$ cat config.mk
export PLATFORM = asap7
export DESIGN_NAME = pll_lock_supervisor
export DESIGN_NICKNAME = d
export VERILOG_FILES = /design/src/rtl/pll_lock_supervisor.sv
export SDC_FILE = /design/constraint.sdc
export NUM_CORES = 1
export LEC_CHECK = 0
export BUFFER_PORTS_ARGS = -buffer_cell BUFx4_ASAP7_75t_R
export CAP_MARGIN = 0
export CELL_PAD_IN_SITES_DETAIL_PLACEMENT = 0
export CELL_PAD_IN_SITES_GLOBAL_PLACEMENT = 1
export CORE_MARGIN = 1
export CORE_UTILIZATION = 30
export CORNER = BC
export CTS_BUF_LIST = BUFx16f_ASAP7_75t_R
export DETAILED_ROUTE_END_ITERATION = 8
export HOLD_SLACK_MARGIN = 15.0
export PLACE_DENSITY = 0.6
export SLEW_MARGIN = 10
export SYNTH_ARGS = -nofsm -noshare
export SYNTH_HDL_FRONTEND = slang
export SYNTH_SLANG_ARGS = --single-unit
export TNS_END_PERCENT = 50
$ cat constraint.sdc
# times in ps, capacitances in fF
create_clock -name clkin -period 764 [get_ports clkin]
set_clock_uncertainty 20 [all_clocks]
set_input_delay 152.8 -clock clkin [delete_from_list [all_inputs] [get_ports clkin]]
set_output_delay 152.8 -clock clkin [all_outputs]
set_load 1 [all_outputs]
$ cat src/rtl/pll_lock_supervisor.sv
// PLL lock supervisor: owns the PLL reset and re-lock retry policy, proves
// lock stable, then releases the per-domain resets in a fixed staged order.
// Lock losses seen after release has started are counted for debug.
// Everything runs on the PLL reference clock, never on a PLL output.
module pll_lock_supervisor #(
    parameter int NUM_DOMAINS        = 3,
    parameter int LOCK_STABLE_CYCLES = 1024,
    parameter int STAGE_DELAY        = 16,
    parameter int RELOCK_TIMEOUT     = 65536,
    parameter int PLLRST_PULSE       = 8,
    parameter int LOSS_CNT_W         = 8
) (
    input  logic                   clkin,
    input  logic                   resetn,
    input  logic                   pll_locked_in,
    output logic                   pll_rst,
    output logic [NUM_DOMAINS-1:0] domain_resetn,
    output logic                   locked,
    output logic [LOSS_CNT_W-1:0]  loss_count,
    output logic [2:0]             state_dbg
);

    typedef enum logic [2:0] {
        ST_RESET_PLL = 3'd0,
        ST_WAIT_LOCK = 3'd1,
        ST_STABLE    = 3'd2,
        ST_RELEASE   = 3'd3,
        ST_RUN       = 3'd4
    } state_t;

    // One shared counter serves every state, so it is sized for the largest
    // terminal value any state needs.
    localparam int MAX_AB  = (PLLRST_PULSE > RELOCK_TIMEOUT) ? PLLRST_PULSE : RELOCK_TIMEOUT;
    localparam int MAX_CD  = (LOCK_STABLE_CYCLES > STAGE_DELAY) ? LOCK_STABLE_CYCLES : STAGE_DELAY;
    localparam int CNT_MAX = (MAX_AB > MAX_CD) ? MAX_AB : MAX_CD;
    localparam int CNT_W   = $clog2(CNT_MAX + 1);

    localparam logic [CNT_W-1:0] C_PULSE_LAST   = CNT_W'(PLLRST_PULSE - 1);
    localparam logic [CNT_W-1:0] C_TIMEOUT_LAST = CNT_W'(RELOCK_TIMEOUT - 1);
    localparam logic [CNT_W-1:0] C_STABLE_LAST  = CNT_W'(LOCK_STABLE_CYCLES - 1);
    localparam logic [CNT_W-1:0] C_STAGE_LAST   = CNT_W'(STAGE_DELAY - 1);

    logic [1:0]             r_rst_sync;
    logic [1:0]             r_lock_sync;
    state_t                 r_state;
    logic [CNT_W-1:0]       r_cnt;
    logic                   r_pll_rst;
    logic [NUM_DOMAINS-1:0] r_dom;
    logic                   r_locked;
    logic [LOSS_CNT_W-1:0]  r_loss;

    logic                   w_rst_n;
    logic                   w_lock_s;
    logic [NUM_DOMAINS-1:0] w_dom_first;
    logic [NUM_DOMAINS-1:0] w_dom_shift;

    // Reset bridge: assertion passes straight through, release waits two edges.
    always_ff @(posedge clkin or negedge resetn) begin
        if (!resetn) begin
            r_rst_sync <= 2'b00;
        end else begin
            r_rst_sync <= {r_rst_sync[0], 1'b1};
        end
    end

    assign w_rst_n = r_rst_sync[1];

    // Two-flop synchroniser for the asynchronous raw PLL lock.
    always_ff @(posedge clkin or negedge w_rst_n) begin
        if (!w_rst_n) begin
            r_lock_sync <= 2'b00;
        end else begin
            r_lock_sync <= {r_lock_sync[0], pll_locked_in};
        end
    end

    assign w_lock_s    = r_lock_sync[1];
    // Domain 0 alone, and the released set grown by one more domain.
    assign w_dom_first = NUM_DOMAINS'(1);
    assign w_dom_shift = (r_dom << 1) | NUM_DOMAINS'(1);

    // Supervisor FSM with all outputs registered.
    always_ff @(posedge clkin or negedge w_rst_n) begin
        if (!w_rst_n) begin
            r_state   <= ST_RESET_PLL;
            r_cnt     <= '0;
            r_pll_rst <= 1'b1;
            r_dom     <= '0;
            r_locked  <= 1'b0;
            r_loss    <= '0;
        end else begin
            case (r_state)
                ST_RESET_PLL: begin
                    // Lock is meaningless while the PLL is held in reset.
                    r_pll_rst <= 1'b1;
                    r_dom     <= '0;
                    r_locked  <= 1'b0;
                    if (r_cnt == C_PULSE_LAST) begin
                        r_state   <= ST_WAIT_LOCK;
                        r_pll_rst <= 1'b0;
                        r_cnt     <= '0;
                    end else begin
                        r_cnt <= r_cnt + CNT_W'(1);
                    end
                end
                ST_WAIT_LOCK: begin
                    // Lock seen on the timeout cycle still counts as lock.
                    if (w_lock_s) begin
                        if (LOCK_STABLE_CYCLES == 1) begin
                            r_dom <= w_dom_first;
                            r_cnt <= '0;
                            if (NUM_DOMAINS == 1) begin
                                r_locked <= 1'b1;
                                r_state  <= ST_RUN;
                            end else begin
                                r_state <= ST_RELEASE;
                            end
                        end else begin
                            r_state <= ST_STABLE;
                            r_cnt   <= CNT_W'(1);
                        end
                    end else if (r_cnt == C_TIMEOUT_LAST) begin
                        r_state   <= ST_RESET_PLL;
                        r_pll_rst <= 1'b1;
                        r_cnt     <= '0;
                    end else begin
                        r_cnt <= r_cnt + CNT_W'(1);
                    end
                end
                ST_STABLE: begin
                    // r_cnt holds the good cycles seen so far; this one makes +1.
                    if (!w_lock_s) begin
                        r_state <= ST_WAIT_LOCK;
                        r_cnt   <= '0;
                    end else if (r_cnt == C_STABLE_LAST) begin
                        r_dom <= w_dom_first;
                        r_cnt <= '0;
                        if (NUM_DOMAINS == 1) begin
                            r_locked <= 1'b1;
                            r_state  <= ST_RUN;
                        end else begin
                            r_state <= ST_RELEASE;
                        end
                    end else begin
                        r_cnt <= r_cnt + CNT_W'(1);
                    end
                end
                ST_RELEASE: begin
                    // Loss is checked first so it beats a release due this cycle.
                    if (!w_lock_s) begin
                        r_state  <= ST_WAIT_LOCK;
                        r_cnt    <= '0;
                        r_dom    <= '0;
                        r_locked <= 1'b0;
                        if (r_loss != '1) begin
                            r_loss <= r_loss + LOSS_CNT_W'(1);
                        end
                    end else if (r_cnt == C_STAGE_LAST) begin
                        r_cnt <= '0;
                        r_dom <= w_dom_shift;
                        if (w_dom_shift[NUM_DOMAINS-1]) begin
                            r_locked <= 1'b1;
                            r_state  <= ST_RUN;
                        end
                    end else begin
                        r_cnt <= r_cnt + CNT_W'(1);
                    end
                end
                ST_RUN: begin
                    if (!w_lock_s) begin
                        r_state  <= ST_WAIT_LOCK;
                        r_cnt    <= '0;
                        r_dom    <= '0;
                        r_locked <= 1'b0;
                        if (r_loss != '1) begin
                            r_loss <= r_loss + LOSS_CNT_W'(1);
                        end
                    end
                end
                default: begin
                    r_state   <= ST_RESET_PLL;
                    r_cnt     <= '0;
                    r_pll_rst <= 1'b1;
                    r_dom     <= '0;
                    r_locked  <= 1'b0;
                end
            endcase
        end
    end

    for (genvar gi = 0; gi < NUM_DOMAINS; gi++) begin : g_dom
        assign domain_resetn[gi] = r_dom[gi];
    end

    assign pll_rst    = r_pll_rst;
    assign locked     = r_locked;
    assign loss_count = r_loss;
    assign state_dbg  = r_state;

endmodule
$ cat asap7_excerpts/config.mk
# Some lines of asap7/config.mk
# The design's config.mk overrides what is set with ?=.
export DONT_USE_CELLS          = *x1p*_ASAP7* *xp*_ASAP7*
export DONT_USE_CELLS          += SDF* ICG*
export PLACE_DENSITY ?= 0.60
export MIN_ROUTING_LAYER       ?= M2
export MIN_CLK_ROUTING_LAYER   ?= M4
export MAX_ROUTING_LAYER       ?= M7
$ cat asap7_excerpts/tech.lef
# Some lines of asap7/lef/asap7_tech_1x_201209.lef
LAYER M2
  TYPE ROUTING ;
  DIRECTION HORIZONTAL ;
  WIDTH 0.018 ;
  PITCH 0.045 0.036 ;
END M2
LAYER M3
  TYPE ROUTING ;
  DIRECTION VERTICAL ;
  PITCH 0.036 ;
  WIDTH 0.018 ;
END M3
LAYER M4
  TYPE ROUTING ;
  DIRECTION HORIZONTAL ;
  PITCH 0.048 ;
  WIDTH 0.024 ;
END M4
LAYER M5
  TYPE ROUTING ;
  DIRECTION VERTICAL ;
  PITCH 0.048 ;
  WIDTH 0.024 ;
END M5
LAYER M6
  TYPE ROUTING ;
  DIRECTION HORIZONTAL ;
  PITCH 0.064 ;
  WIDTH 0.032 ;
END M6
LAYER M7
  TYPE ROUTING ;
  DIRECTION VERTICAL ;
  PITCH 0.064 ;
  WIDTH 0.032 ;
  TYPE ROUTING ;
  DIRECTION VERTICAL ;
END M7
# Some lines of asap7/lef/asap7sc7p5t_28_R_1x_220121a.lef
SITE asap7sc7p5t
  CLASS CORE ;
  SIZE 0.054 BY 0.270 ;
END asap7sc7p5t
$ cat asap7_excerpts/setRC.tcl
# Some lines of asap7/setRC.tcl
# kohm/um and fF/um, for estimates until the routed wires are extracted.
set_layer_rc -layer M2 -resistance 4.62311E-02 -capacitance 1.84542E-01
set_layer_rc -layer M3 -resistance 3.63251E-02 -capacitance 1.53955E-01
set_layer_rc -layer M4 -resistance 2.03083E-02 -capacitance 1.89434E-01
set_layer_rc -layer M5 -resistance 1.93005E-02 -capacitance 1.71593E-01
set_layer_rc -layer M6 -resistance 1.18619E-02 -capacitance 1.76146E-01
set_layer_rc -layer M7 -resistance 1.25311E-02 -capacitance 1.47030E-01
set_wire_rc -signal -resistance 3.23151E-02 -capacitance 1.73323E-01
set_wire_rc -clock -resistance 5.13971E-02 -capacitance 1.44549E-01
$ cat asap7_excerpts/cells.lib
/* Excerpt of the cell library that the flow read, with its values unchanged. It holds, for a
   selection of cell families, the type with the most total area after synthesis (run 1). Some cells
   of the worst setup path after synthesis (run 1) are included. Delay tables are given for some
   arcs of that path, cut to the rows and columns near its slews and loads. All files have the units
   and conditions of the first. Everything else is left out. */
/* asap7/lib/NLDM/asap7sc7p5t_AO_RVT_FF_nldm_211120.lib.gz */
library (asap7sc7p5t_AO_RVT_FF_nldm_211120) {
  delay_model : table_lookup;
  capacitive_load_unit (1,ff);
  leakage_power_unit : "1pW";
  time_unit : "1ps";
  voltage_unit : "1V";
  input_threshold_pct_fall : 50;
  input_threshold_pct_rise : 50;
  nom_temperature : 0;
  nom_voltage : 0.77;
  output_threshold_pct_fall : 50;
  output_threshold_pct_rise : 50;
  slew_lower_threshold_pct_fall : 10;
  slew_lower_threshold_pct_rise : 10;
  slew_upper_threshold_pct_fall : 90;
  slew_upper_threshold_pct_rise : 90;
  operating_conditions (PVT_0P77V_0C) {
    process : 1;
    temperature : 0;
    voltage : 0.77;
  }
  cell (AO21x1_ASAP7_75t_R) {
    area : 0.08748;
    leakage_power () {
      value : 82.0151;
    }
    pin (Y) {
      direction : output;
      function : "(A1 * A2) + (B)";
    }
    pin (A1) {
      direction : input;
      capacitance : 0.620008;
      rise_capacitance : 0.620008;
      fall_capacitance : 0.611597;
    }
    pin (A2) {
      direction : input;
      capacitance : 0.634173;
      rise_capacitance : 0.634173;
      fall_capacitance : 0.634001;
    }
    pin (B) {
      direction : input;
      capacitance : 0.634463;
      rise_capacitance : 0.626818;
      fall_capacitance : 0.634463;
    }
  }
}
/* asap7/lib/NLDM/asap7sc7p5t_INVBUF_RVT_FF_nldm_220122.lib.gz */
library (asap7sc7p5t_INVBUF_RVT_FF_nldm_211120) {
  lu_table_template (delay_template_7x7_x1) {
    variable_1 : input_net_transition;
    variable_2 : total_output_net_capacitance;
  }
  cell (BUFx6f_ASAP7_75t_R) {
    area : 0.1458;
    pin (Y) {
      direction : output;
      function : "A";
      timing () {
        related_pin : "A";
        timing_sense : positive_unate;
        timing_type : combinational;
        cell_fall (delay_template_7x7_x1) {
          index_1 ("5, 10, 20");
          index_2 ("5.76, 11.52");
          values ( \
            "13.293, 16.0337", \
            "14.9841, 17.745", \
            "18.0847, 20.795" \
          );
        }
      }
    }
    pin (A) {
      direction : input;
      capacitance : 1.33316;
      rise_capacitance : 1.33316;
      fall_capacitance : 1.32962;
    }
  }
  cell (INVx1_ASAP7_75t_R) {
    area : 0.04374;
    leakage_power () {
      value : 32.6162;
    }
    pin (Y) {
      direction : output;
      function : "!A";
    }
    pin (A) {
      direction : input;
      capacitance : 0.683716;
      rise_capacitance : 0.683678;
      fall_capacitance : 0.683716;
    }
  }
}
/* asap7/lib/NLDM/asap7sc7p5t_OA_RVT_FF_nldm_211120.lib.gz */
library (asap7sc7p5t_OA_RVT_FF_nldm_211120) {
  lu_table_template (delay_template_7x7_x1) {
    variable_1 : input_net_transition;
    variable_2 : total_output_net_capacitance;
  }
  cell (OA31x2_ASAP7_75t_R) {
    area : 0.2187;
    pin (Y) {
      direction : output;
      function : "(A1 * B1) + (A2 * B1) + (A3 * B1)";
      timing () {
        related_pin : "A3";
        timing_sense : positive_unate;
        timing_type : combinational;
        cell_fall (delay_template_7x7_x1) {
          index_1 ("5, 10, 20");
          index_2 ("1.44, 2.88");
          values ( \
            "16.5854, 19.1138", \
            "17.837, 20.3607", \
            "20.5818, 23.0957" \
          );
        }
      }
    }
    pin (A1) {
      direction : input;
      capacitance : 0.976859;
      rise_capacitance : 0.958731;
      fall_capacitance : 0.976859;
    }
    pin (A2) {
      direction : input;
      capacitance : 0.981166;
      rise_capacitance : 0.965254;
      fall_capacitance : 0.981166;
    }
    pin (A3) {
      direction : input;
      capacitance : 1.15869;
      rise_capacitance : 1.15869;
      fall_capacitance : 1.1571;
    }
    pin (B1) {
      direction : input;
      capacitance : 0.556164;
      rise_capacitance : 0.556164;
      fall_capacitance : 0.54864;
    }
  }
  cell (OAI21x1_ASAP7_75t_R) {
    area : 0.11664;
    leakage_power () {
      value : 91.5746;
    }
    pin (Y) {
      direction : output;
      function : "(!A1 * !A2) + (!B)";
    }
    pin (A1) {
      direction : input;
      capacitance : 1.23921;
      rise_capacitance : 1.23921;
      fall_capacitance : 1.22492;
    }
    pin (A2) {
      direction : input;
      capacitance : 1.07892;
      rise_capacitance : 1.07761;
      fall_capacitance : 1.07892;
    }
    pin (B) {
      direction : input;
      capacitance : 1.37889;
      rise_capacitance : 1.37827;
      fall_capacitance : 1.37889;
    }
  }
}
/* asap7/lib/NLDM/asap7sc7p5t_SIMPLE_RVT_FF_nldm_211120.lib.gz */
library (asap7sc7p5t_SIMPLE_RVT_FF_nldm_250407) {
  lu_table_template (delay_template_7x7) {
    variable_1 : input_net_transition;
    variable_2 : total_output_net_capacitance;
  }
  cell (AND3x1_ASAP7_75t_R) {
    area : 0.08748;
    cell_leakage_power : 64.4823;
    leakage_power () {
      value : 64.4823;
    }
    pin (Y) {
      direction : output;
      function : "(A * B * C)";
    }
    pin (A) {
      direction : input;
      capacitance : 0.653322;
      rise_capacitance : 0.652422;
      fall_capacitance : 0.653322;
    }
    pin (B) {
      direction : input;
      capacitance : 0.612447;
      rise_capacitance : 0.612447;
      fall_capacitance : 0.601276;
    }
    pin (C) {
      direction : input;
      capacitance : 0.645417;
      rise_capacitance : 0.645417;
      fall_capacitance : 0.633478;
    }
  }
  cell (OR2x2_ASAP7_75t_R) {
    area : 0.08748;
    pin (Y) {
      direction : output;
      function : "(A) + (B)";
      timing () {
        related_pin : "B";
        timing_sense : positive_unate;
        timing_type : combinational;
        cell_fall (delay_template_7x7) {
          index_1 ("10, 20, 40");
          index_2 ("1.44, 2.88");
          values ( \
            "17.7157, 20.1673", \
            "20.7449, 23.1828", \
            "25.3558, 27.8826" \
          );
        }
      }
    }
    pin (A) {
      direction : input;
      capacitance : 0.574119;
      rise_capacitance : 0.561511;
      fall_capacitance : 0.574119;
    }
    pin (B) {
      direction : input;
      capacitance : 0.572042;
      rise_capacitance : 0.572042;
      fall_capacitance : 0.571471;
    }
  }
}
/* asap7/lib/NLDM/asap7sc7p5t_SEQ_RVT_FF_nldm_220123.lib */
library (asap7sc7p5t_SEQ_RVT_FF_nldm_220123) {
  lu_table_template (delay_template_7x7) {
    variable_1 : input_net_transition;
    variable_2 : total_output_net_capacitance;
  }
  cell (DFFASRHQNx1_ASAP7_75t_R) {
    area : 0.37908;
    leakage_power () {
      value : 190.671;
    }
    pin (QN) {
      direction : output;
      function : "IQN";
      timing () {
        related_pin : "CLK";
        timing_sense : non_unate;
        timing_type : rising_edge;
        cell_fall (delay_template_7x7) {
          index_1 ("5, 10");
          index_2 ("2.88, 5.76");
          values ( \
            "46.7566, 56.3899", \
            "48.2945, 57.9249" \
          );
        }
      }
    }
    pin (CLK) {
      direction : input;
      capacitance : 0.503152;
      rise_capacitance : 0.503152;
      fall_capacitance : 0.502958;
    }
    pin (D) {
      direction : input;
      capacitance : 0.623429;
      rise_capacitance : 0.623429;
      fall_capacitance : 0.620511;
    }
    pin (RESETN) {
      direction : input;
      capacitance : 0.802909;
      rise_capacitance : 0.802909;
      fall_capacitance : 0.800303;
    }
    pin (SETN) {
      direction : input;
      capacitance : 1.16446;
      rise_capacitance : 1.16211;
      fall_capacitance : 1.16446;
    }
    ff (IQN,IQNN) {
      clear : "!SETN";
      clocked_on : "CLK";
      next_state : "!D";
      preset : "!RESETN";
    }
  }
}
# ---- After elaboration in Yosys (flattened, before gate mapping)
# Index checks and enable logic that the tools add are counted.
dict set report word_totals {
  romBits 0
  ff_bits 37
  mem_count 0
  word_cells 76
  ram_bits 0
  latch_bits 0
  in_bits 3
}
dict set report classes {
  n_div 0
  eq_ne 19
  n_reduce_logical 9
  order_cmp 0
  mul 0
  addsub 2
  n_mux 34
  shift 0
  n_bitwise 4
}
# cell count
set op_table {}
lappend op_table {{17-bit 2-to-1 mux} 8}
lappend op_table {{17-bit one-hot mux with 5 select lines} 1}
lappend op_table {{3-bit 2-to-1 mux} 14}
lappend op_table {{17-bit by 1-bit adder with 17-bit output, second input constant} 1}
lappend op_table {{17-bit by 10-bit equality test with 1-bit output, second input constant} 1}
lappend op_table {{17-bit by 16-bit equality test with 1-bit output, second input constant} 1}
lappend op_table {{17-bit by 3-bit equality test with 1-bit output, second input constant} 1}
lappend op_table {{17-bit by 4-bit equality test with 1-bit output, second input constant} 1}
lappend op_table {{3-bit one-hot mux with 5 select lines} 1}
lappend op_table {{2-bit != test, second input constant} 6}
lappend op_table {{3-bit != test, second input constant} 4}
lappend op_table {{3-bit one-hot mux with 4 select lines} 1}
lappend op_table {{8-bit by 1-bit adder with 8-bit output, second input constant} 1}
lappend op_table {{8-bit != test, second input constant} 1}
lappend op_table {{1-bit 2-to-1 mux} 7}
lappend op_table {{3-bit by 2-bit equality test with 1-bit output, second input constant} 2}
lappend op_table {{1-bit one-hot mux with 3 select lines} 2}
lappend op_table {{3-bit AND reduction} 2}
lappend op_table {{6-bit AND reduction} 1}
lappend op_table {{5-bit AND reduction} 1}
lappend op_table {{1-bit NOT} 4}
lappend op_table {{4-bit AND reduction} 1}
lappend op_table {{2-bit OR reduction} 2}
lappend op_table {{3-bit by 1-bit equality test with 1-bit output, second input constant} 1}
lappend op_table {{other kinds (3)} 3}

# ---- Logic depth before layout (Yosys ltp)
# Gate-level depths: netlist (run 1).
dict set report logic_depth {
  depth_word 4
  ltp_mapped 8
  ltp_nobuf 6
}

# ---- Least setup slack after synthesis (run 1)
# No wires, ideal clock.
dict set report synth_timing {
  path_type {reg2reg}
  start {register r_cnt[4]}
  end {register r_cnt[7]}
  slack_ps 483.2
  arrival_time_ps 254.9
  required_time_ps 738.1
  stages_incl_launch_ff 9
  setup_time_ps 5.9
  n_path_buf 2
  cell_sequence {DFFASRHQNx1 OR5x1 OR5x1 BUFx6f OA31x2 OR4x2 OR2x2 BUFx6f OA211x2}
}
dict set report synth_between {
  elab_chain_len 4
}
# element line
set synth_rtl {}
lappend synth_rtl {{start, declared} 46} ;# logic [CNT_W-1:0] r_cnt;
lappend synth_rtl {{start signal, assigned} 103} ;# r_cnt <= r_cnt + CNT_W'(1);
lappend synth_rtl {{start signal, assigned} 127} ;# r_cnt <= r_cnt + CNT_W'(1);
lappend synth_rtl {{start signal, assigned} 145} ;# r_cnt <= r_cnt + CNT_W'(1);
lappend synth_rtl {{17-bit by 1-bit adder with 17-bit output (tied with other cells)} n/a}
lappend synth_rtl {{17-bit 2-to-1 mux, on equally long branches} {158, 122, 135}}
lappend synth_rtl {{17-bit 2-to-1 mux, on equally long branches} {150, 108, 132}}
lappend synth_rtl {{17-bit one-hot mux with 5 select lines *} 92} ;# case (r_state)
# Every way passes the cells marked *; elsewhere a longest branch is shown, timed or not.
# A chain may end at the register's enable or synchronous reset.

# ---- Final worst setup path (run 1)
dict set report layout_timing {
  start {register r_state[0], in the netlist state_dbg[0]}
  end {output state_dbg[0]}
}
# element line
set layout_rtl {}
lappend layout_rtl {{start, declared} 45} ;# state_t r_state;
lappend layout_rtl {{start signal, assigned} 85} ;# r_state <= ST_RESET_PLL;
lappend layout_rtl {{start signal, assigned} 99} ;# r_state <= ST_WAIT_LOCK;
lappend layout_rtl {{start signal, assigned} 114} ;# r_state <= ST_RUN;
lappend layout_rtl {{end, declared} 20} ;# output logic [2:0] state_dbg
# No word-level cell between the ends.

# ---- Use of the excerpt's cells after synthesis (run 1)
# cell_type count area_um2
set synth_cell_usage {}
lappend synth_cell_usage {DFFASRHQNx1 37 14.026}
lappend synth_cell_usage {AND3x1 19 1.662}
lappend synth_cell_usage {AO21x1 16 1.400}
lappend synth_cell_usage {INVx1 31 1.356}
lappend synth_cell_usage {OAI21x1 10 1.166}
lappend synth_cell_usage {OR2x2 4 0.350}
lappend synth_cell_usage {BUFx6f 2 0.292}
lappend synth_cell_usage {OA31x2 1 0.219}
lappend synth_cell_usage {{types not in the excerpt (21)} 93 9.433}
lappend synth_cell_usage {total 213 29.904}

# ---- Worst setup path after synthesis (run 1), arc by arc
# No wires, ideal clock.
dict set report synth_launch {
  path_type {reg2reg}
  launch_clock_arrival_ps 0.0
}
# cell_type pins edge_in_out in_slew_ps load_cap_fF cell_delay_ps out_arrival_ps
set synth_path_arcs {}
lappend synth_path_arcs {DFFASRHQNx1 CLK->QN rise->fall 0.0 3.65 47.8 47.8}
lappend synth_path_arcs {OR5x1 E->Y fall->fall 30.5 2.42 41.7 89.5}
lappend synth_path_arcs {OR5x1 E->Y fall->fall 20.5 1.33 36.5 126.0}
lappend synth_path_arcs {BUFx6f A->Y fall->fall 14.9 6.12 16.7 142.7}
lappend synth_path_arcs {OA31x2 A3->Y fall->fall 8.8 1.19 17.1 159.8}
lappend synth_path_arcs {OR4x2 B->Y fall->fall 9.0 3.76 35.5 195.3}
lappend synth_path_arcs {OR2x2 B->Y fall->fall 18.2 1.33 20.0 215.4}
lappend synth_path_arcs {BUFx6f A->Y fall->fall 7.9 6.11 14.4 229.8}
lappend synth_path_arcs {OA211x2 B->Y fall->fall 8.6 0.62 25.1 254.9}
dict set report synth_capture {
  arrival_time_ps 254.9
  required_time_ps 738.1
  slack_ps 483.2
}

==> results.ini, run 1 <==
[status]
status=finished, final reports clean

[floorplanning]
start_util_pct=30.96
dieArea_um2=143.6
die_h_um=11.98
die_x_um=11.98
std_cell_rows=36
core_um2=96.58
design.portCount=19

[finish]
syn_to_final_growth_pct=22.28
design_area_um2=36.57
final_util_pct=37.86
antenna_cells=0
drive_gt1_share_pct=21.93
nets=271
n_fill_cell=511

[power_and_ir_drop]
p_per_area_nw_per_um2=8373
pwr-share-comb_pct=39.0
p_seq_share_pct=31.1
p_switching_mw=0.1083
p_leak_nw=17.64
clock_power_share_pct=30.0
p_int_mw=0.1979
vdd_drop_max_mv=2.124
swShare_pct=35.36

[grt]
grtUsagem2_pct=11.65
grt_max_degree=22
m3_usage_pct=9.263
grt_usage_pct=4.835
grt_overflow=0
first_global_vias=1950
grt_busiest_layer=M2
m4_usage_pct=1.249
grt_pass1_wl_um=929

[setup_path]
cp.required_ps=591
cp_cell_sequence=INVx1 > BUFx4
arrival_ps=178
crit_buf_inv=2
critPathLaunchType=flip-flop
end_kind=primary output
cp_slowest_cell=DFFASRHQNx1
critical-path-max-stage-delay_ps=78
path_max_fanout=17
critical-path-top-delay-family=flip-flops
critPathKind=reg -> out

[place]
place_ws_ps=449.5
dp_hpwl_um=399.9
io_buffers=18
place_area_um2=34.66
gp_congestion=0.5040

[run]
timing.max_cap.violations=0

[sta]
slew_headroom_pct=70.22
fin_crit_ps=350.5
clock.fmax_mhz=2853
rsz0062_at_grt=false
final-hold-violation-count=0
fin_tns_setup_ps=0
fin_crit_sh_pct=45.87
slew_violations=0
setup_viol=0
worst_slack_ps=413.5
worst_slew_pin_slew_ps=95.31

[route]
postRouteAntennaNets=0
first_pass_iters=2
routedWlPerCell_um=1.604
first_iter_violations=63
drt_wl_total_um=547
via_per_inst=6.029
vias=2056
drcViolationCount=0

[clock_network]
htree_levels=2
clockRootBuffer=BUFx16f
cts_buffers=5
clock-sinks=37
cts.path.max_buffers=2
clk_latency_ps=32
cts_tree=done
clkSlewWorstSetupHoldPaths_ps=9
cts_setup_buffers=0

[yosys]
synth_area_leaders=DFFASRHQNx1, AND3x1, AO21x1, INVx1, OAI21x1
yosysWarningCount=1
syn_area_per_cell_um2=0.1404
synthCells=213
synth_area_um2=29.90
yosys.area.top_type=DFFASRHQNx1
synth_top_area_share_pct=46.90
yosysUniqueCellTypes=29
ys_ff_latch=37
seq_area_frac_synth_pct=46.90

[worst_hold_path]
hold_path.class=reg -> reg

## synthesized netlist by cell type (all sizes together)
cell	count
AND2	10
AND3	19
AND4	7
AO21	16
AO22	1
AO221	1
AO32	3
AOI21	4
BUF	10
DFFASRHQN	37
INV	31
NAND2	11
NAND3	1
NOR2	4
OA21	5
OA211	3
OA22	2
OA31	1
OAI21	10
OR2	4
OR3	12
OR4	9
OR5	6
TIEHI	1
XNOR2	4
XOR2	1
## metrics by stage
step | power (mW) | hold slack (ps) | std cells
6_report | 0.3062 | 19.08 | 341
5_1_grt | 0.3185 | 20.47 | 341
4_1_cts | 0.3085 | 19.13 | 341
3_5_place_dp | 0.2159 | 11.88 | 331
3_3_place_gp | 0.2156 | 11.35 | 331
2_1_floorplan | 0.1951 | 10.83 | 250
## routing by layer
metal  share of wire [%]  wire, um
M7                     0         0
M5                   2.6        14
M2                    46       251
M4                   3.1        17
M3                    48       263
M6                     0         0
## cell usage in the layout, fill, tap and decap left out
| cell type | instances |
|---|---|
| NAND3x1 | 1 |
| OA21x2 | 5 |
| OA211x2 | 3 |
| NAND2x1 | 11 |
| BUFx2 | 2 |
| XOR2x2 | 1 |
| INVx2 | 2 |
| OAI21x1 | 10 |
| OR3x1 | 12 |
| OR4x1 | 8 |
| TIEHIx1 | 38 |
| XNOR2x2 | 4 |
| BUFx4 | 18 |
| AO221x1 | 1 |
| DFFASRHQNx1 | 37 |
| INVx1 | 32 |
| AND2x2 | 10 |
| OR5x1 | 6 |
| AO32x1 | 3 |
| AOI21x1 | 4 |
| AND3x1 | 19 |
| OA22x2 | 2 |
| OR2x2 | 4 |
| OR4x2 | 1 |
| BUFx16f | 5 |
| AND4x1 | 7 |
| AO22x1 | 1 |
| NOR2x1 | 4 |
| OA31x2 | 1 |
| BUFx3 | 1 |
| AO21x1 | 16 |
## kinds of logic (layout without fill, tap and decap cells)
| family | count (synthesis) | count (layout) | share of synthesized area, % |
|---|---|---|---|
| buffers and inverters | 41 | 60 | 7.509 |
| AO/OA/AOI/OAI | 46 | 46 | 16.82 |
| flip-flops | 37 | 37 | 46.90 |
| other | 1 | 38 | 0.1463 |
| AND/OR/NAND/NOR | 83 | 83 | 25.94 |
| XOR/XNOR | 5 | 5 | 2.682 |
## worst paths after layout
path | start | end | slack (ps) | cells past startpoint
min | domain_resetn[2]$_DFFE_PN0P_ | domain_resetn[2]$_DFFE_PN0P_ | 19 | 1
max in group asynchronous | resetn | r_rst_sync[1]$_DFF_PN0_ | 617 | 1
min reg2reg | domain_resetn[2]$_DFFE_PN0P_ | domain_resetn[2]$_DFFE_PN0P_ | 19 | 1
min in group asynchronous | r_rst_sync[1]$_DFF_PN0_ | loss_count[6]$_DFFE_PN0P_ | 28 | 1
max reg2reg | r_cnt[4]$_DFFE_PN0P_ | r_cnt[7]$_DFFE_PN0P_ | 449 | 6
max | state_dbg[0]$_DFFE_PN0P_ | state_dbg[0] | 414 | 2
## worst reg2reg max path: cells and delay by family (launching register included)
family	cells	stage delay (ps)
and+or+nand+nor	4	182
AOI/OAI and AO/OA	2	57
DFF	1	52
## flip-flops by register name (all words and copies together), names as in the netlist
name	count
r_rst_sync	2
r_cnt	17
pll_rst	1
locked	1
r_lock_sync	2
domain_resetn	3
loss_count	8
state_dbg	3
## power by group through the flow
stage	logic, mW	clock network (mW)	registers, mW
CTS	0.120	0.0928	0.0953
global route	0.126	0.0955	0.0970
global placement	0.120	0	0.0959
finish	0.119	0.0918	0.0951
detailed placement	0.120	0	0.0962
floorplan	0.109	0	0.0861
## layout make-up
type                            instances  area [um^2]  share of cell area, %
Clock buffer                            5        1.604                  4.386
Clock inverter                          3       0.1604                 0.4386
Inverter                               31        1.356                  3.708
Multi-Input combinational cell        134        13.59                  37.16
Sequential cell                        37        14.03                  38.36
Tap cell                               72        2.100                  5.742
Tie cell                               38        1.662                  4.545
Timing Repair Buffer                   21        2.070                  5.662
## what timing repair did
| item | in CTS | in global routing |
|---|---|---|
| resized for setup | 0 | 0 |
| hold endpoints to repair | 2 | 0 |
| hold buffers | 2 | 0 |
Note: power is estimated with default switching activity, not from simulation.
==> run 2, diff against run 1 <==
PLACE_DENSITY = 0.62   (was 0.6)
clock period = 280 ps   (was 764 ps; I/O delays follow)
==> run 2 against run 1 <==
Flip-flop and latch count stayed put. Critical path depth rose by 4. Worst hold slack better by 0.15 ps. Sequential share of layout area is 1.8 points lower. Combinational power rose to 3.2 times the previous value. Global-route usage up 0.14 points. Cell count rose by 6.2%. Power grew to 2.8 times the previous value. First-iteration DRC count grew 9.5%.
==> results.ini, run 2 (synthesis gave the netlist of run 1 again) <==
[status]
status=finished, final reports clean

[floorplanning]
dieArea_um2=143.6  ; unchanged
start_util_pct=30.96  ; unchanged
design.portCount=19  ; unchanged
die_h_um=11.98  ; unchanged
core_um2=96.58  ; unchanged
std_cell_rows=36  ; unchanged
die_x_um=11.98  ; unchanged

[run]
timing.max_cap.violations=0  ; unchanged

[power_and_ir_drop]
swShare_pct=35.20  ; -0.16 points
p_leak_nw=19.99  ; +13%
p_switching_mw=0.3052  ; +180%
clock_power_share_pct=29.6  ; -0.4 points
pwr-share-comb_pct=43.5  ; +4.5 points
p_int_mw=0.5619  ; +180%
vdd_drop_max_mv=5.586  ; +160%
p_per_area_nw_per_um2=22570  ; +170%
p_seq_share_pct=26.8  ; -4.3 points

[worst_hold_path]
hold_path.class=reg -> reg

[sta]
fin_tns_setup_ps=0  ; unchanged
fin_crit_ps=271.2
worst_slack_ps=8.805  ; -404.7 ps
worst_slew_pin_slew_ps=74.57  ; -20.73 ps
setup_viol=0  ; unchanged
slew_violations=0  ; unchanged
slew_headroom_pct=76.70  ; +6.5 points
final-hold-violation-count=0  ; unchanged
rsz0062_at_grt=false
fin_crit_sh_pct=96.86
clock.fmax_mhz=3687

[route]
first_pass_iters=4  ; +2
drt_wl_total_um=560  ; +2.4%
first_iter_violations=69  ; +9.5%
vias=2144  ; +4.3%
wl_m2_um=238  ; -5.2%
routedWlPerCell_um=1.547  ; -3.6%
dr_wl_m4_um=22  ; +29%
postRouteAntennaNets=0  ; unchanged
dr_wl_m3_um=283  ; +7.6%
via_per_inst=5.923  ; -1.8%
drcViolationCount=0  ; unchanged

[clock_network]
clk_latency_ps=32  ; about the same
clockRootBuffer=BUFx16f
cts_setup_buffers=0  ; unchanged
cts_tree=done
cts.path.max_buffers=2  ; unchanged
cts_buffers=5  ; unchanged
clock-sinks=37  ; unchanged
clkSlewWorstSetupHoldPaths_ps=9  ; about the same
htree_levels=2  ; unchanged
cts_hold_buf=5  ; +3
cts.repair.resized=0  ; unchanged

[grt]
grt_overflow=0  ; unchanged
grt_max_degree=17  ; -23%
grt_pass1_wl_um=951  ; +2.4%
grt_usage_pct=4.978  ; +0.14 points
first_global_vias=2066  ; +5.9%

[finish]
syn_to_final_growth_pct=28.47
n_fill_cell=509  ; -0.39%
drive_gt1_share_pct=27.93  ; +6.0 points
top_register=r_cnt
layout_commonest_cell=TIEHIx1
nets=292  ; +7.7%
mostFrequentLayoutCells=TIEHIx1, DFFASRHQNx1, INVx1
largest_reg_flops=17  ; unchanged
antenna_cells=0  ; unchanged

[setup_path]
path_max_fanout=10  ; -7
cp.required_ps=286  ; -305 ps
critPathKind=reg -> reg
end_kind=flip-flop
arrival_ps=277  ; +99 ps
critPathLaunchType=flip-flop

[place]
place_ws_ps=11.08  ; -438.4 ps
dp_hpwl_um=435.1  ; +8.8%
io_buffers=18  ; unchanged
gp_congestion=0.5299  ; +5.1%

==> run 2: cell types whose count changed in the layout (fill, tap and decap cells not counted) <==
cell / before / now
INVx3: 0 / 1
BUFx2: 2 / 5
BUFx3: 1 / 19
INVx4: 0 / 1
INVx2: 2 / 1
INVx1: 32 / 31
==> run 2: through the flow <==
step | cells | power, mW | area [um^2] | hold WS, ps | util (%)
3_3_place_gp | 349 | 0.6131 | 36.23 | 10.93 | 37.52
3_5_place_dp | 349 | 0.6145 | 36.23 | 11.35 | 37.52
2_1_floorplan | 250 | 0.5325 | 31.52 | 10.83 | -
6_report | 362 | 0.8671 | 38.42 | 19.24 | 39.78
5_1_grt | 362 | 0.9010 | 38.42 | 17.94 | 39.78
4_1_cts | 362 | 0.8745 | 38.42 | 18.94 | 39.78
==> run 2: power groups by stage <==
stage / Clock, mW / Sequential, mW / Combinational, mW
after global routing: 0.267 / 0.236 / 0.398
after global placement: 0 / 0.236 / 0.378
after detailed placement: 0 / 0.236 / 0.378
after floorplan: 0 / 0.235 / 0.297
after CTS: 0.260 / 0.233 / 0.381
final: 0.257 / 0.233 / 0.378
==> run 2: critical path: stages (launching register included) <==
cell and delay, ps:
DFFASRHQNx1 42, OR5x1 38, OR5x1 44, OA31x2 22
OR4x2 38, OR2x2 29, OA211x2 30
==> run 2: worst paths after layout <==
kind	startpoint	end	slack, ps	cells past startpoint
max in group asynchronous	r_rst_sync[1]$_DFF_PN0_	pll_rst$_DFFE_PN1P_	157	2
min in group asynchronous	r_rst_sync[1]$_DFF_PN0_	r_lock_sync[1]$_DFF_PN0_	22	1
setup / recovery	r_cnt[1]$_DFFE_PN0P_	r_cnt[7]$_DFFE_PN0P_	9	6
hold reg to reg	domain_resetn[2]$_DFFE_PN0P_	domain_resetn[2]$_DFFE_PN0P_	19	1
hold / removal	domain_resetn[2]$_DFFE_PN0P_	domain_resetn[2]$_DFFE_PN0P_	19	1
setup reg to reg	r_cnt[1]$_DFFE_PN0P_	r_cnt[7]$_DFFE_PN0P_	9	6
==> run 2: layout make-up <==
| class | instances | area, um^2 | share of cell area (%) |
|---|---|---|---|
| clock buffers | 5 | 1.604 | 4.175 |
| inverters | 31 | 1.356 | 3.529 |
| tie cells | 38 | 1.662 | 4.326 |
| multi-input cells | 134 | 13.59 | 35.37 |
| repair buffers | 42 | 3.864 | 10.06 |
| clock inverters | 3 | 0.2187 | 0.5693 |
| flip-flops and latches | 37 | 14.03 | 36.51 |
| well taps | 72 | 2.100 | 5.465 |
==> run 2: per-layer routing <==
| metal | global-route usage (%) | share of wire (%) | vias up |
|---|---|---|---|
| M1 | - | - | 853 |
| M2 | 11.41 | 43 | 1218 |
| M3 | 9.784 | 51 | 54 |
| M4 | 1.330 | 3.9 | 19 |
| M5 | 1.796 | 2.9 | 0 |
| M6 | 0 | 0 | 0 |
| M7 | 0 | 0 | - |
==> run 3, diff against run 2 <==
ABC_AREA = 1   (was default)
GPL_ROUTABILITY_DRIVEN = 0   (was default)
PLACE_DENSITY = 0.61   (was 0.62)
==> run 3 against run 2 <==
Design area increased by 13%. Die area grew 17%. Clock power shrank 2%. Sequential power decreased by 6%. Sequential share of layout area decreased by 4.1 points. Worst hold slack better by 0.42 ps. Highest routed layer unchanged. Wire length increased by 11%. Via count grew 7.0%.
==> results.ini, run 3 <==
[yosys]
syn_area_per_cell_um2=0.1353  ; -3.7%
synth_area_um2=36.12  ; +21%
synth_top_area_share_pct=38.84  ; -8.1 points
ys_ff_latch=37  ; unchanged
yosysUniqueCellTypes=32  ; +10%
seq_area_frac_synth_pct=38.84  ; -8.1 points
synthFlopType=DFFASRHQNx1
post-synth-top-count-cell=INVx1
synth_area_leaders=DFFASRHQNx1, NOR2x1, NAND2x1, INVx1, XOR2x2
postSynth.asyncResetShare_pct=100.0  ; unchanged
yosys.area.top_type=DFFASRHQNx1
yosysWarningCount=1  ; unchanged
synthCells=267  ; +25%
ys_top_cells_by_count=INVx1, NOR2x1, DFFASRHQNx1

[route]
via_per_inst=5.595  ; -5.5%
vias=2294  ; +7.0%
first_iter_violations=41  ; -41%
postRouteAntennaNets=0  ; unchanged
routedWlPerCell_um=1.520  ; -1.8%
drt_wl_total_um=623  ; +11%
drcViolationCount=0  ; unchanged
first_pass_iters=3  ; -1

[finish]
mostFrequentLayoutCells=INVx1, NOR2x1, TIEHIx1
nets=332  ; +14%
largest_reg_flops=17  ; unchanged
layout_commonest_cell=INVx1
antenna_cells=0  ; unchanged
top_register=r_cnt
drive_gt1_share_pct=23.94  ; -4.0 points
syn_to_final_growth_pct=19.98

[floorplanning]
start_util_pct=30.66  ; -0.31 points
core_um2=117.8  ; +22%
die_h_um=12.97  ; +8.2%
design.portCount=19  ; unchanged
std_cell_rows=40  ; +11%
die_x_um=12.97  ; +8.2%
dieArea_um2=168.2  ; +17%

[sta]
slew_violations=0  ; unchanged
setup_viol=0  ; unchanged
fin_tns_setup_ps=0  ; unchanged
fin_crit_ps=251.4  ; -19.77 ps
worst_slack_ps=28.57  ; +19.77 ps
clock.fmax_mhz=3977  ; +7.9%
rsz0062_at_grt=false
final-hold-violation-count=0  ; unchanged
worst_slew_pin_slew_ps=116.9  ; +42.32 ps
fin_crit_sh_pct=89.79  ; -7.1 points
slew_headroom_pct=63.47  ; -13 points

[setup_path]
critical-path-max-stage-delay_ps=58  ; +14 ps
critPathKind=reg -> reg
path_max_fanout=7  ; -3
startpoint=r_cnt[0]$_DFFE_PN0P_
cp.required_ps=277  ; -9 ps
rr_startpoint=r_cnt[0]$_DFFE_PN0P_
cp_common_cell=NOR2x2
cp_slowest_cell=DFFASRHQNx1
arrival_ps=249  ; -29 ps
cp_cell_sequence=NOR2x2 > NAND2x2 > NOR2x2 > INVx2 > OAI21x1 > INVx1 > NOR2x2 > NAND2x2 > NOR2x2 > NOR2x1
critPathLaunchType=flip-flop
end_kind=flip-flop

[run]
timing.max_cap.violations=0  ; unchanged

[status]
status=finished, final reports clean

[clock_network]
cts.repair.resized=0  ; unchanged
cts_setup_buffers=0  ; unchanged
clockRootBuffer=BUFx16f
clock-sinks=37  ; unchanged
cts_hold_buf=5  ; unchanged
htree_levels=2  ; unchanged
clkSlewWorstSetupHoldPaths_ps=8  ; about the same
cts_tree=done
cts.path.max_buffers=2  ; unchanged
clk_latency_ps=32  ; about the same
cts_buffers=5  ; unchanged

[worst_hold_path]
hp-start=locked$_DFFE_PN0P_
hold_path.class=reg -> reg

[power_and_ir_drop]
p_per_area_nw_per_um2=18460  ; -18%
vdd_drop_max_mv=7.541  ; +35%
p_leak_nw=22.15  ; +11%

[place]
place_ws_ps=31.03  ; +19.94 ps
io_buffers=18  ; unchanged
dp_hpwl_um=475.5  ; +9.3%

[grt]
grt_pass1_wl_um=1024  ; +7.7%
grt_overflow=0  ; unchanged
grt_usage_pct=4.793  ; -0.19 points
first_global_vias=2164  ; +4.7%
grt_max_degree=19  ; +2

## run 3: cell types whose count changed in the layout (fill, tap and decap cells not counted), moves of 10 or more
cell / previous run / this run
NOR2x1: 4 / 40
NAND2x1: 11 / 28
BUFx3: 19 / 7
INVx1: 31 / 43
OR3x1: 12 / 1
XOR2x2: 1 / 11
## run 3: where the power goes
group	leakage [nW]	internal [mW]	total (mW)	switching, mW
Sequential	3.92	0.181	0.220	0.0392
Combinational	16.5	0.131	0.327	0.196
Clock	1.73	0.166	0.253	0.0871
## run 3: kinds of logic (layout without fill, tap and decap cells)
kind of cell | Yosys count | after routing | share of synthesized area, %
AO/OA/AOI/OAI | 47 | 47 | 15.22
AND/OR/NAND/NOR | 112 | 112 | 31.01
XOR/XNOR | 12 | 12 | 5.329
flip-flops | 37 | 37 | 38.84
buffers and inverters | 58 | 84 | 9.487
other | 1 | 38 | 0.1211
## run 3: final cells by class
cell class / instances / area [um^2]
sequential: 37 / 14.03
tie: 38 / 1.662
fill: 593 / 74.47
inverter: 46 / 2.100
multi-input combinational: 171 / 18.62
clock buffer: 5 / 1.604
tap: 80 / 2.333
clock inverter: 3 / 0.1750
timing repair buffer: 30 / 2.814
## run 3: worst max-delay path: cells and delay by family, from the launching register on
kind,cells,cell delay (ps)
compound gates,1,11
buf+inv,2,25
flops,1,58
simple gates,7,119
## run 3: through the flow
stage / util, % / total power [mW] / area (um^2) / std cells / hold slack, ps
CTS: 36.78 / 0.8071 / 43.33 / 410 / 19.63
floorplan: - / 0.5044 / 37.73 / 304 / 10.83
global route: 36.78 / 0.8319 / 43.33 / 410 / 20.36
finish: 36.78 / 0.7997 / 43.33 / 410 / 19.65
global placement: 34.96 / 0.5497 / 41.19 / 397 / 10.95
detailed placement: 34.96 / 0.5502 / 41.19 / 397 / 11.05
## run 3: per-layer routing
layer  GRT usage, %  routed length, um
M5            1.013                 10
M7                0                  0
M3            9.371                299
M4            1.412                 25
M6                0                  0
M2            11.65                287
## run 3: final timing paths
path / slack (ps) / end / cells after the start
worst min-delay path: 20 / locked$_DFFE_PN0P_ / 1
worst max-delay path: 29 / r_cnt[10]$_DFFE_PN0P_ / 10
max in group asynchronous: 139 / r_cnt[16]$_DFFE_PN0P_ / 2
worst min register to register: 20 / locked$_DFFE_PN0P_ / 1
min in group asynchronous: 23 / r_rst_sync[0]$_DFF_PN0_ / 3
worst max register to register: 29 / r_cnt[10]$_DFFE_PN0P_ / 10
